==> src/rtl/vga_textbuf_arbiter.sv <==
// Shares one single-port sync text RAM between video reads (absolute priority) and a
// queued host writer. Define VGA_TEXTBUF_VBLANK_ONLY_EN to retire host writes only during vblank.
module vga_textbuf_arbiter #(
    parameter int ADDR_W  = 8,
    parameter int DATA_W  = 8,
    parameter int FIFO_AW = 2
) (
    input  logic              px_clk,
    input  logic              reset,
    input  logic              vid_req,
    input  logic [ADDR_W-1:0] vid_addr,
    output logic [DATA_W-1:0] vid_rdata,
    output logic              vid_rvalid,
    input  logic              vblank,
    input  logic              wr_valid,
    output logic              wr_ready,
    input  logic [ADDR_W-1:0] wr_addr,
    input  logic [DATA_W-1:0] wr_data,
    output logic [ADDR_W-1:0] ram_addr,
    output logic              ram_we,
    output logic [DATA_W-1:0] ram_wdata,
    input  logic [DATA_W-1:0] ram_rdata,
    output logic [FIFO_AW:0]  fifo_level
);

    localparam int DEPTH = 2 ** FIFO_AW;
    localparam logic [FIFO_AW:0] FULL_LEVEL = (FIFO_AW + 1)'(DEPTH);

    // Host handshake: a write transfers on the rising edge where wr_valid && wr_ready;
    // wr_ready depends only on the registered level, so a full FIFO never accepts.

    logic [ADDR_W-1:0]  addr_mem_q [DEPTH];
    logic [DATA_W-1:0]  data_mem_q [DEPTH];

    logic [FIFO_AW-1:0] wr_ptr_q, wr_ptr_d;
    logic [FIFO_AW-1:0] rd_ptr_q, rd_ptr_d;
    logic [FIFO_AW:0]   count_q, count_d;
    logic [ADDR_W-1:0]  ram_addr_q, ram_addr_d;
    logic               ram_we_q, ram_we_d;
    logic [DATA_W-1:0]  ram_wdata_q, ram_wdata_d;
    logic [1:0]         vid_pipe_q, vid_pipe_d;

    logic push;
    logic pop;
    logic drain_ok;

`ifdef VGA_TEXTBUF_VBLANK_ONLY_EN
    assign drain_ok = vblank;
`else
    logic unused_vblank;
    assign unused_vblank = vblank;
    assign drain_ok      = 1'b1;
`endif

    assign wr_ready = !reset && (count_q != FULL_LEVEL);
    assign push     = wr_valid && wr_ready;
    // Video owns the port whenever it asks; writes only fill otherwise idle slots.
    assign pop      = !vid_req && (count_q != '0) && drain_ok;

    always_comb begin
        wr_ptr_d    = wr_ptr_q;
        rd_ptr_d    = rd_ptr_q;
        count_d     = count_q;
        ram_addr_d  = ram_addr_q;
        ram_we_d    = 1'b0;
        ram_wdata_d = ram_wdata_q;
        vid_pipe_d  = {vid_pipe_q[0], vid_req};

        if (vid_req) begin
            ram_addr_d = vid_addr;
        end else if (pop) begin
            ram_addr_d  = addr_mem_q[rd_ptr_q];
            ram_wdata_d = data_mem_q[rd_ptr_q];
            ram_we_d    = 1'b1;
        end

        if (push) begin
            wr_ptr_d = wr_ptr_q + FIFO_AW'(1);
        end
        if (pop) begin
            rd_ptr_d = rd_ptr_q + FIFO_AW'(1);
        end

        unique case ({push, pop})
            2'b10:   count_d = count_q + (FIFO_AW + 1)'(1);
            2'b01:   count_d = count_q - (FIFO_AW + 1)'(1);
            default: count_d = count_q;
        endcase
    end

    always_ff @(posedge px_clk) begin
        if (reset) begin
            wr_ptr_q    <= '0;
            rd_ptr_q    <= '0;
            count_q     <= '0;
            ram_addr_q  <= '0;
            ram_we_q    <= 1'b0;
            ram_wdata_q <= '0;
            vid_pipe_q  <= '0;
        end else begin
            wr_ptr_q    <= wr_ptr_d;
            rd_ptr_q    <= rd_ptr_d;
            count_q     <= count_d;
            ram_addr_q  <= ram_addr_d;
            ram_we_q    <= ram_we_d;
            ram_wdata_q <= ram_wdata_d;
            vid_pipe_q  <= vid_pipe_d;
        end
    end

    // Storage needs no reset: entries are only read once the level says they are valid.
    always_ff @(posedge px_clk) begin
        if (push) begin
            addr_mem_q[wr_ptr_q] <= wr_addr;
            data_mem_q[wr_ptr_q] <= wr_data;
        end
    end

    assign ram_addr   = ram_addr_q;
    assign ram_we     = ram_we_q;
    assign ram_wdata  = ram_wdata_q;
    assign fifo_level = count_q;
    assign vid_rdata  = ram_rdata;
    assign vid_rvalid = vid_pipe_q[1];

endmodule

==> config.mk <==
export PLATFORM = ihp-sg13g2
export DESIGN_NAME = vga_textbuf_arbiter
export DESIGN_NICKNAME = d
export VERILOG_FILES = /design/src/rtl/vga_textbuf_arbiter.sv
export SDC_FILE = /design/constraint.sdc
export NUM_CORES = 1
export LEC_CHECK = 0
export ABC_AREA = 0
export BUFFER_PORTS_ARGS = -buffer_cell sg13g2_buf_2
export CAP_MARGIN = 25
export CORE_UTILIZATION = 51
export CTS_CLUSTER_SIZE = 7
export DETAILED_ROUTE_END_ITERATION = 16
export PLACE_DENSITY_LB_ADDON = 0.25
export SLEW_MARGIN = 20
export SYNTH_ARGS = -nofsm -noshare
export SYNTH_HDL_FRONTEND = slang
export SYNTH_SLANG_ARGS = --single-unit
==> constraint.sdc <==
create_clock -name px_clk -period 0.97 [get_ports px_clk]
set_input_delay 0.194 -clock px_clk [delete_from_list [all_inputs] [get_ports px_clk]]
set_output_delay 0.194 -clock px_clk [all_outputs]
set_load 0.005 [all_outputs]
After elaboration in Yosys (flattened, before gate mapping)
Memories as Yosys holds them, arrays and structs flattened. A register that Yosys moved wholly into a read port is not among the register bits. Index checks and enable logic that the tools add are counted.

Register bits after elaboration: 18. Bits in latches: 0. Memory bits (writable): 64. ROM bits: 0. Bits of input ports: 37. Output and inout bits: 30. Word-level logic and storage cells: 34. Memories: 2.

Add/subtract/negate cells: 4. Multiply operators: 0. Divide/modulo/power cells: 0. $lt $le $gt $ge: 0. Equal/unequal tests: 3. Shifts and indexed selects: 0. Mux-type cells: 8. Bitwise gates (word level): 1. Reductions and logical operators: 10.

Memory list: addr_mem_q (words 4, bits a word 8, read ports 1, clocked after Yosys merged registers in 1, wr ports 1, RTL line 32) `logic [ADDR_W-1:0] addr_mem_q [DEPTH];`; data_mem_q (words 4, bits a word 8, read ports 1, clocked after Yosys merged registers in 1, wr ports 1, RTL line 33) `logic [DATA_W-1:0] data_mem_q [DEPTH];`.

Operators by type and width (number): $mux W8 (2); $pmux W3 S2 (1); $add A2 B1 Y2 const B (2); $mux W2 (2); $reduce_bool A2 Y1 (2); $add A3 B1 Y3 const B (1); $logic_and A1 B1 Y1 (3); $mux W1 (3); $ne A3 B3 Y1 const B (1); $reduce_bool A3 Y1 (1); $sub A3 B1 Y3 const B (1); $eq A2 B1 Y1 const B (1); $eq A2 B2 Y1 const B (1); $logic_not A1 Y1 (2); $reduce_and A2 Y1 (1); $reduce_or A2 Y1 (1); $not A1 Y1 (1).

Longest topological paths before layout
Gate-level depths: netlist of the first run.

Word-level depth: 5. Depth in mapped cells: 7. Gate-level depth less buffers: 4.

Worst setup path before layout of the first run
OpenSTA, ideal clock, no wires.

Kind: register to register. From: register count_q[1], in the netlist fifo_level[1]. To: memory addr_mem_q[2][0]. Data arrival time: 0.934 ns. Slack: -0.086 ns. Stages on the path, launching flop included: 8. Path buffers: 3. Clock period less this slack: 1.056 ns. Path through: dfrbpq_1 > buf_8 > nor2_2 > a21oi_2 > and4_1 > buf_8 > buf_8 > mux2_1.

Word-level cells in the longest chain between the ends: 5.

RTL lines: start, declared (RTL line 37) `logic [FIFO_AW:0] count_q, count_d;`; start signal, assigned (RTL line 103) `count_q <= count_d;`; $ne A3 B3 Y1 (RTL line 55) `assign wr_ready = !reset && (count_q != FULL_LEVEL);`; $logic_and A1 B1 Y1 (RTL line 55); named net wr_ready (RTL line 16) `output logic wr_ready,`; $logic_and A1 B1 Y1 (RTL line 56) `assign push = wr_valid && wr_ready;`; $mux W1 (RTL line 113) `if (push) begin`; $mux W1 (implied by the code) (RTL line 114) `addr_mem_q[wr_ptr_q] <= wr_addr;`; end, declared (RTL line 32).

The timed path passes the listed nets, and every way through them passes these cells.

Worst setup path in the final report of the first run
From: register count_q[1], in the netlist fifo_level[1]. To: output port wr_ready.

Word-level cells in the longest chain between the ends: 2.

RTL lines (RTL line): $ne A3 B3 Y1 (55); $logic_and A1 B1 Y1 (55); end, declared (16).

Every way passes these cells.

==> results of run 1 <==
-- timing repair --
item,CTS,global route
pin swaps,18,4
resized for setup,32,20
setup buffers,6,4
endpoints found under the setup margin,51,76
-- power breakdown --
part	internal, W	switching [W]
clock	0.00138	0.000961
combinational	0.000788	0.000433
sequential	0.00611	0.000250
total	0.00828	0.00164
-- flip-flops by register name (all words and copies together), names as in the netlist, named ones only --
name,flops
ram_wdata,8
ram_we,1
fifo_level,3
wr_ptr_q,2
ram_addr,8
vid_pipe_q,2
rd_ptr_q,2
data_mem_q,32
addr_mem_q,32
-- per-stage QoR --
step	TNS [ns]	cells	hold slack, ns	area [sq um]
after floorplan	-1.16	420	0.246	8460
after global placement	-2.09	484	0.249	9090
after detailed placement	-3.01	484	0.254	9090
after CTS	-0.653	522	0.0570	9770
after global routing	-5.24	525	0.0391	9910
final	-1.02	525	0.0719	9910
-- area by class of cell --
cell class,instances,area [sq um]
inverters,3,16.3
tie cells,92,668
fillers,685,4950
clock inverters,4,21.8
clock buffers,28,472
repair buffers,102,1250
flip-flops and latches,92,4510
multi-input cells,204,2970
-- synth_stat cells (all sizes together), types with 2 or more instances --
cell type  number  area share
nor2b           8      0.0094
a21oi          15       0.018
and3           10       0.016
or2             3      0.0035
mux2           81        0.19
dfrbpq         92        0.58
mux4            8       0.039
a22oi           8       0.011
inv             3      0.0021
a21o            2      0.0033
buf            29       0.046
xnor2           2      0.0038
nor3           11       0.014
nand2          27       0.025
nor2           20       0.020
-- worst min path at each step --
| stage | startpoint | end | depth (start not counted) |
|---|---|---|---|
| finish | wr_data[4] | data_mem_q[3][4]$_DFFE_PP_ | 2 |
| global route | wr_data[2] | data_mem_q[3][2]$_DFFE_PP_ | 2 |
| CTS | wr_data[2] | data_mem_q[3][2]$_DFFE_PP_ | 2 |
| detailed placement | vid_pipe_q[0]$_SDFF_PP0_ | vid_pipe_q[1]$_SDFF_PP0_ | 1 |
| global placement | vid_pipe_q[0]$_SDFF_PP0_ | vid_pipe_q[1]$_SDFF_PP0_ | 1 |
| floorplan | vid_pipe_q[0]$_SDFF_PP0_ | vid_pipe_q[1]$_SDFF_PP0_ | 1 |
-- worst max-delay path, stage by stage, from the launching register on --
cell and delay (ns):
dfrbpq_2 0.19, nor2_2 0.07, a21oi_2 0.08, buf_1 0.09, buf_2 0.08
-- cell families (layout without fill, tap and decap cells) --
logic type | Yosys count | count (layout) | share of synthesized area
AO/OA/AOI/OAI | 26 | 26 | 0.0340
flip-flops | 92 | 92 | 0.583
XOR/XNOR | 3 | 3 | 0.00563
other | 1 | 92 | 0.000938
AND/OR/NAND/NOR | 86 | 86 | 0.0992
multiplexers | 89 | 89 | 0.229
buffers and inverters | 32 | 137 | 0.0481
-- per-layer routing --
metal   part of all wire  global-route usage  up-vias  routed length, um
Metal3              0.42               0.111       33               5330
Metal2              0.56               0.180     1218               7050
Metal4             0.016                   0        0                197
Metal5                 0                   0        -                  0
Metal1                 -                   -     1525                  -
==> metrics.csv, run 1 <==
metric;value;unit
Top FF cell, synth;dfrbpq_1;
Worst VDD drop;8.42;mV
reg2reg setup slack;-0.06;ns
#FFs+latches synth;92;
R2R depth;8;
dpl ws;-0.0879;ns
CTS Hold Buffers Added;0;
vias in the first global route;3041;
CTS tree;built;
final setup fails;31;
Yosys warnings;1;
residual DRC count;0;
Diodes inserted;0;
Clock Sink Count;92;
vias per inst;5.29;
utilization after layout;0.667;
fin. max-slew vios;0;
post-synth cell types;31;
Num CTS Buffers;17;
crit path DAT;0.84;ns
total chip power;0.00993;W
end of the worst register-to-register path;ram_addr[7]$_SDFFE_PP0P_;
worst setup path class;reg -> out;
Leakage;382;nW
Avg WL per Cell;24.0;um
slew of the pin with the lowest slew margin;0.247;ns
Clock Skews;0.00471;ns
Post-Syn Area;0.00773;sq mm
CTS root buffer;buf_4;
Max clock buf depth;2;
width of the die;158;um
most common cell after layout, fill and taps aside;tiehi;
hold crit path type;in -> reg;
FMAX;0.968;GHz
Buffers on Ports;49;
clock latency on the worst-skew pair;0.33;ns
fin nets;549;
first drt pass iteration count;4;
number of max-cap violations;0;
largest net degree at the start of global routing;17;
failing checks;max-fanout violations, negative setup slack;
Setup crit end kind;primary output;
Initial Util;0.520;
Syn-to-layout area delta;28.1;%
grt total ovfl;0;
via count;2776;
leading cell types in the layout, fill and taps excluded;92 x tiehi, 88 x dfrbpq_1, 81 x mux2_1, 57 x buf_2, 37 x buf_8;
number of nets still failing antenna checks after routing;0;
Placer Congestion;0.455;
register area share after synthesis;0.583;
initial antenna violation count;0;
unrepaired setup endpoints after global routing;yes;
clk slew on worst S/H paths;0.04;ns
htree depth;4;
Total GRT Usage;0.0709;
Cells after Synth;329;
Die Y;158;um
Syn Area/Cell;23.5;sq um
Pwr Density;1000;mW/mm^2
Worst setup endpoint;wr_ready;
crit path from;fifo_level[1]$_SDFFE_PP0P_;
status;finished, violations left;
initial drt markers;90;
worst path required time;0.78;ns
max-fanout violation count;1;
row count;32;
Worst Slack Setup Final;-0.0634;ns
Slew HR;0.902;
first-pass GRT wire length;19.8;mm
IO Count;67;
r2r startpoint;fifo_level[0]$_SDFFE_PP0P_;
post-layout min period;1.03;ns
full die area;0.0250;sq mm
CP Max Fanout;4;
endpoints failing hold;0;
Core ar.;0.0149;sq mm
dpl hpwl;9.43;mm
Final period util;1.07;
startpoint types;flip-flop;
# Taps;0;
proportion of layout cells with a drive suffix above 1;0.261;
final wirelength;12.6;mm
Note: power is estimated with default switching activity, not from simulation.
==> run 2: changes to the inputs <==
--- a/config.mk
+++ b/config.mk
@@ -8,7 +8,9 @@
 export ABC_AREA = 0
 export BUFFER_PORTS_ARGS = -buffer_cell sg13g2_buf_2
 export CAP_MARGIN = 25
-export CORE_UTILIZATION = 51
+export CELL_PAD_IN_SITES_DETAIL_PLACEMENT = 1
+export CELL_PAD_IN_SITES_GLOBAL_PLACEMENT = 2
+export CORE_UTILIZATION = 37
 export CTS_CLUSTER_SIZE = 7
 export DETAILED_ROUTE_END_ITERATION = 16
 export PLACE_DENSITY_LB_ADDON = 0.25
==> run 2 against run 1 <==
Against the previous run: the flow still finishes with violations (max-fanout violations, negative setup slack); worst setup slack lost 0.0012 ns; first-iteration DRC count shrank 26%; combinational power grew 4%; non-clock buffer count grew 6; via count shrank 1.5%; critical path depth is the same; die area grew 29%; global-route usage shrank 1.1 points.
==> metrics.csv, run 2 (synthesis gave the netlist of run 1 again) <==
metric;value;unit
Slowest-stage cell, CP;dfrbpq_2;
startpoint types;flip-flop;
Die Y;180;um
CTS root buffer;buf_8;
width of the die;180;um
vias in the first global route;3170;
largest net degree at the start of global routing;17;
Int Power;0.00940;W
first-pass GRT wire length;21.3;mm
most frequent CP cell;buf_2;
grt total ovfl;0;
Non-Filler Instances;520;
first drt pass iteration count;4;
Slew HR;0.907;
vias per inst;5.26;
crit-path leading delay family;flip-flops;
crit path DAT;0.84;ns
switching share of power;0.166;
Clock Skews;0.00641;ns
clock share of power;0.322;
Net Sw Power;0.00187;W
residual DRC count;0;
# Taps;0;
Worst VDD drop;10.6;mV
Syn-to-layout area delta;33.4;%
row count;37;
Clock Sink Count;92;
Pwr Density;1090;mW/mm^2
initial drt markers;67;
via count;2735;
clk slew on worst S/H paths;0.03;ns
Cell Chain, Critical Path;nor2_2 > a21oi_2 > buf_2 > buf_2;
Num CTS Buffers;17;
Total GRT Usage;0.0603;
Final period util;1.07;
Avg WL per Cell;26.7;um
final wirelength;13.9;mm
Setup crit end kind;primary output;
dpl cells;486;
worst-case hold slack;0.113;ns
clock latency on the worst-skew pair;0.30;ns
status;finished, violations left;
endpoints failing hold;0;
max-fanout violation count;1;
total chip power;0.0113;W
Worst Slack Setup Final;-0.0646;ns
top flop regs;addr_mem_q: 32 flops, data_mem_q: 32 flops;
FMAX;0.967;GHz
worst setup path class;reg -> out;
dpl hpwl;10.4;mm
Max clock buf depth;2;
fin nets;555;
CTS tree;built;
Core ar.;0.0201;sq mm
Initial Util;0.384;
Leakage;648;nW
post-layout min period;1.03;ns
hold crit path type;in -> reg;
leading cell types in the layout, fill and taps excluded;92 x tiehi, 88 x dfrbpq_1, 81 x mux2_1, 60 x buf_2, 24 x buf_1;
worst path required time;0.78;ns
fin. max-slew vios;0;
most common cell after layout, fill and taps aside;tiehi;
CTS Hold Buffers Added;0;
Placer Congestion;0.471;
Slowest Stage Delay on Critical Path;0.19;ns
unrepaired setup endpoints after global routing;yes;
crit path buf inv count;2;
fillers;1254;
combinational share of power;0.112;
proportion of layout cells with a drive suffix above 1;0.298;
initial antenna violation count;0;
number of max-cap violations;0;
slew of the pin with the lowest slew margin;0.232;ns
Buffers on Ports;49;
htree depth;4;
full die area;0.0323;sq mm
final setup fails;49;
IO Count;67;
sequential power share;0.565;
Diodes inserted;0;
number of nets still failing antenna checks after routing;0;
failing checks;max-fanout violations, negative setup slack;
CP Max Fanout;4;
[run 2: cell count changes in the layout (fill, tap and decap cells not counted), moves of 6 or more]
cell | before | now
buf_16 | 1 | 19
buf_8 | 37 | 19
buf_1 | 31 | 24
nand2_1 | 18 | 12
nand2_2 | 9 | 15
[run 2: timing repair]
| action | in CTS | in global routing |
|---|---|---|
| gates resized for setup | 11 | 58 |
| setup buffers | 5 | 9 |
| setup endpoints to repair | 53 | 86 |
| pin swaps | 5 | 22 |
[run 2: power by group through the flow]
stage | registers (W) | clock network (W) | logic [W]
floorplan | 0.00632 | 0 | 0.000856
global placement | 0.00640 | 0 | 0.00115
detailed placement | 0.00642 | 0 | 0.00117
CTS | 0.00638 | 0.00370 | 0.00119
global route | 0.00643 | 0.00385 | 0.00140
finish | 0.00637 | 0.00363 | 0.00127
[run 2: through the flow]
step                setup TNS [ns]   util  worst slack, ns  area [sq um]
finish                      -0.767  0.512          -0.0646         10300
floorplan                    -1.16      -          -0.0802          8460
CTS                         -0.283  0.495          -0.0542          9970
global placement             -3.80  0.452           -0.143          9100
global route                 -4.61  0.512           -0.124         10300
detailed placement           -4.19  0.452           -0.150          9100
[run 2: layer usage]
layer   up-vias  routed length, um  GRT usage
Metal1     1518                  -          -
Metal4        0                154    0.00210
Metal3       20               6450      0.103
Metal5        -                  0          0
Metal2     1197               7290      0.140
[run 2: cell type report]
cell class	count	area, sq um	share of cell area
sequential	92	4510	0.437
multi-input combinational	204	3030	0.293
timing repair buffer	108	1320	0.128
clock buffer	17	749	0.0726
tie	92	668	0.0647
clock inverter	4	21.8	0.00211
inverter	3	16.3	0.00158
[run 2: worst reg2reg max path: stages, from the launching register on]
cell and delay (ns):
dfrbpq_2 0.19, nor2_2 0.05, a21oi_2 0.10, buf_1 0.09, nand4_1 0.09, buf_4 0.13, buf_16 0.09, mux2_1 0.14
[run 2: final timing paths]
check	start	end	slack [ns]	cells after the start
setup reg to reg	fifo_level[1]$_SDFFE_PP0P_	addr_mem_q[3][1]$_DFFE_PP_	-0.03	7
setup / recovery	fifo_level[0]$_SDFFE_PP0P_	wr_ready	-0.06	4
hold reg to reg	vid_pipe_q[0]$_SDFF_PP0_	vid_pipe_q[1]$_SDFF_PP0_	0.26	1
hold / removal	wr_addr[3]	addr_mem_q[3][3]$_DFFE_PP_	0.11	2
==> run 3: changes to the inputs <==
==> constraint.sdc (replaced) <==
create_clock -name px_clk -period 0.97 [get_ports px_clk]
set_input_delay 0.0485 -clock px_clk [delete_from_list [all_inputs] [get_ports px_clk]]
set_output_delay 0.0485 -clock px_clk [all_outputs]
set_load 0.005 [all_outputs]
==> run 3 against run 2 <==
Against the previous run: the flow finishes with violations (negative hold slack, max-fanout violations, negative setup slack); cell area rose by 0.47%; critical endpoint is now data_mem_q[1][5]$_DFFE_PP_; die area unchanged; final cell count grew 2.9%.
==> metrics.csv, run 3 (synthesis gave the netlist of run 1 again) <==
metric;value;unit
setup_tns;-0.138;ns
Max clock buf depth;2;
Initial Util;0.384;
residual DRC count;0;
leading cell types in the layout, fill and taps excluded;92 x tiehi, 88 x dfrbpq_1, 81 x mux2_1, 59 x buf_2, 31 x buf_1;
largest net degree at the start of global routing;17;
clk slew on worst S/H paths;0.03;ns
max-fanout violation count;1;
clock latency on the worst-skew pair;0.29;ns
Metal3 Track Usage GR;0.102;
worst path required time;1.14;ns
row count;37;
utilization after layout;0.515;
Core ar.;0.0201;sq mm
status;finished, violations left;
hold endpoint;data_mem_q[3][5]$_DFFE_PP_;
number of nets still failing antenna checks after routing;0;
worst-case hold slack;-0.0169;ns
worst setup path class;reg -> reg;
Clock Skews;0.0100;ns
initial drt markers;77;
most common cell after layout, fill and taps aside;tiehi;
fin. max-slew vios;0;
grt Metal4 use;0.00224;
reg2reg setup slack;-0.02;ns
CP Max Fanout;7;
Global Route Metal2 Usage;0.140;
FMAX;1.01;GHz
Pwr Density;1100;mW/mm^2
Die Y;180;um
dpl hpwl;10.5;mm
Slew HR;0.914;
grt total ovfl;0;
post-layout min period;0.991;ns
Worst Hold Depth;2;
Total GRT Usage;0.0603;
final setup fails;13;
Avg WL per Cell;26.1;um
Syn-to-layout area delta;34.1;%
Placer Congestion;0.465;
CTS tree;built;
# Taps;0;
proportion of layout cells with a drive suffix above 1;0.254;
failing checks;negative hold slack, max-fanout violations, negative setup slack;
width of the die;180;um
Diodes inserted;0;
R2R depth;5;
Worst VDD drop;10.3;mV
CTS Hold Buffers Added;15;
final wirelength;14.0;mm
hold_sp;wr_data[5];
full die area;0.0323;sq mm
htree depth;4;
endpoints failing hold;4;
Num CTS Buffers;17;
Leakage;648;nW
r2r startpoint;fifo_level[2]$_SDFFE_PP0P_;
Final period util;1.02;
Top Usage Layer GRT;Metal2;
IO Count;67;
slew of the pin with the lowest slew margin;0.216;ns
CTS root buffer;buf_8;
first drt pass iteration count;4;
vias per inst;5.18;
fin nets;560;
end of the worst register-to-register path;data_mem_q[1][5]$_DFFE_PP_;
number of max-cap violations;0;
Buffers on Ports;49;
Clock Sink Count;92;
top flop regs;addr_mem_q: 32 flops, data_mem_q: 32 flops;
Worst Slack Setup Final;-0.0210;ns
Setup crit end kind;flip-flop;
via count;2772;
initial antenna violation count;0;
vias in the first global route;3171;
startpoint types;flip-flop;
crit path DAT;1.16;ns
hold crit path type;in -> reg;
first-pass GRT wire length;21.6;mm
unrepaired setup endpoints after global routing;yes;
## run 3: changes by cell type in the layout (fill, tap and decap cells not counted), moves of 3 or more
| cell | delta |
|---|---|
| nor2_2 | -5 |
| buf_16 | -3 |
| dlygate4sd3_1 | +15 |
| nand2_1 | +4 |
| buf_1 | +7 |
| nor2_1 | +5 |
| nand2_2 | -4 |
## run 3: area by class of cell
| cell class | instances | area, sq um |
|---|---|---|
| Timing Repair Buffer | 113 | 1340 |
| Clock inverter | 4 | 21.8 |
| Clock buffer | 27 | 822 |
| Fill cell | 1226 | 9770 |
| Multi-Input combinational cell | 204 | 2990 |
| Inverter | 3 | 16.3 |
| Sequential cell | 92 | 4510 |
| Tie cell | 92 | 668 |
## run 3: through the flow
stage	setup slack [ns]	hold WS, ns	area (sq um)	cells	total power [W]
6_report	-0.0210	-0.0169	10400	535	0.0114
5_1_grt	-0.0930	-0.0200	10400	535	0.0118
4_1_cts	-0.0424	-0.0215	10100	532	0.0114
3_5_place_dp	-0.0429	0.0970	8960	482	0.00757
3_3_place_gp	-0.00976	0.0970	8960	482	0.00751
2_1_floorplan	-0.0355	0.127	8430	420	0.00717
## run 3: worst max-delay path by stage
| stage | startpoint | depth (start not counted) | to |
|---|---|---|---|
| finish | fifo_level[2]$_SDFFE_PP0P_ | 5 | data_mem_q[1][5]$_DFFE_PP_ |
| global route | wr_ptr_q[0]$_SDFFE_PP0P_ | 5 | data_mem_q[1][5]$_DFFE_PP_ |
| CTS | wr_ptr_q[0]$_SDFFE_PP0P_ | 5 | data_mem_q[1][5]$_DFFE_PP_ |
| detailed placement | fifo_level[1]$_SDFFE_PP0P_ | 5 | fifo_level[2]$_SDFFE_PP0P_ |
| global placement | fifo_level[2]$_SDFFE_PP0P_ | 6 | ram_addr[6]$_SDFFE_PP0P_ |
| floorplan | fifo_level[1]$_SDFFE_PP0P_ | 7 | data_mem_q[2][2]$_DFFE_PP_ |
## run 3: power by group
part | total (W) | internal (W) | switching (W)
Sequential | 0.00637 | 0.00612 | 0.000247
Clock | 0.00375 | 0.00259 | 0.00116
Combinational | 0.00127 | 0.000797 | 0.000472
Total | 0.0114 | 0.00951 | 0.00188
## run 3: what timing repair did
| item | CTS | global route |
|---|---|---|
| endpoints found under the setup margin | 59 | 81 |
| setup buffers | 4 | 4 |
| resized for setup | 13 | 43 |
| pin swaps | 2 | 18 |
| endpoints found under the hold margin | 64 | 4 |
## run 3: layer usage
metal	routed length (um)	vias up
Metal2	7310	1201
Metal4	228	0
Metal5	0	-
Metal3	6450	30
Metal1	-	1541
## run 3: critical path: stages (launching register included)
cell and delay (ns):
dfrbpq_1 0.19, buf_1 0.09, a21o_1 0.15, nor2_2 0.15, buf_8 0.13, mux2_1 0.16
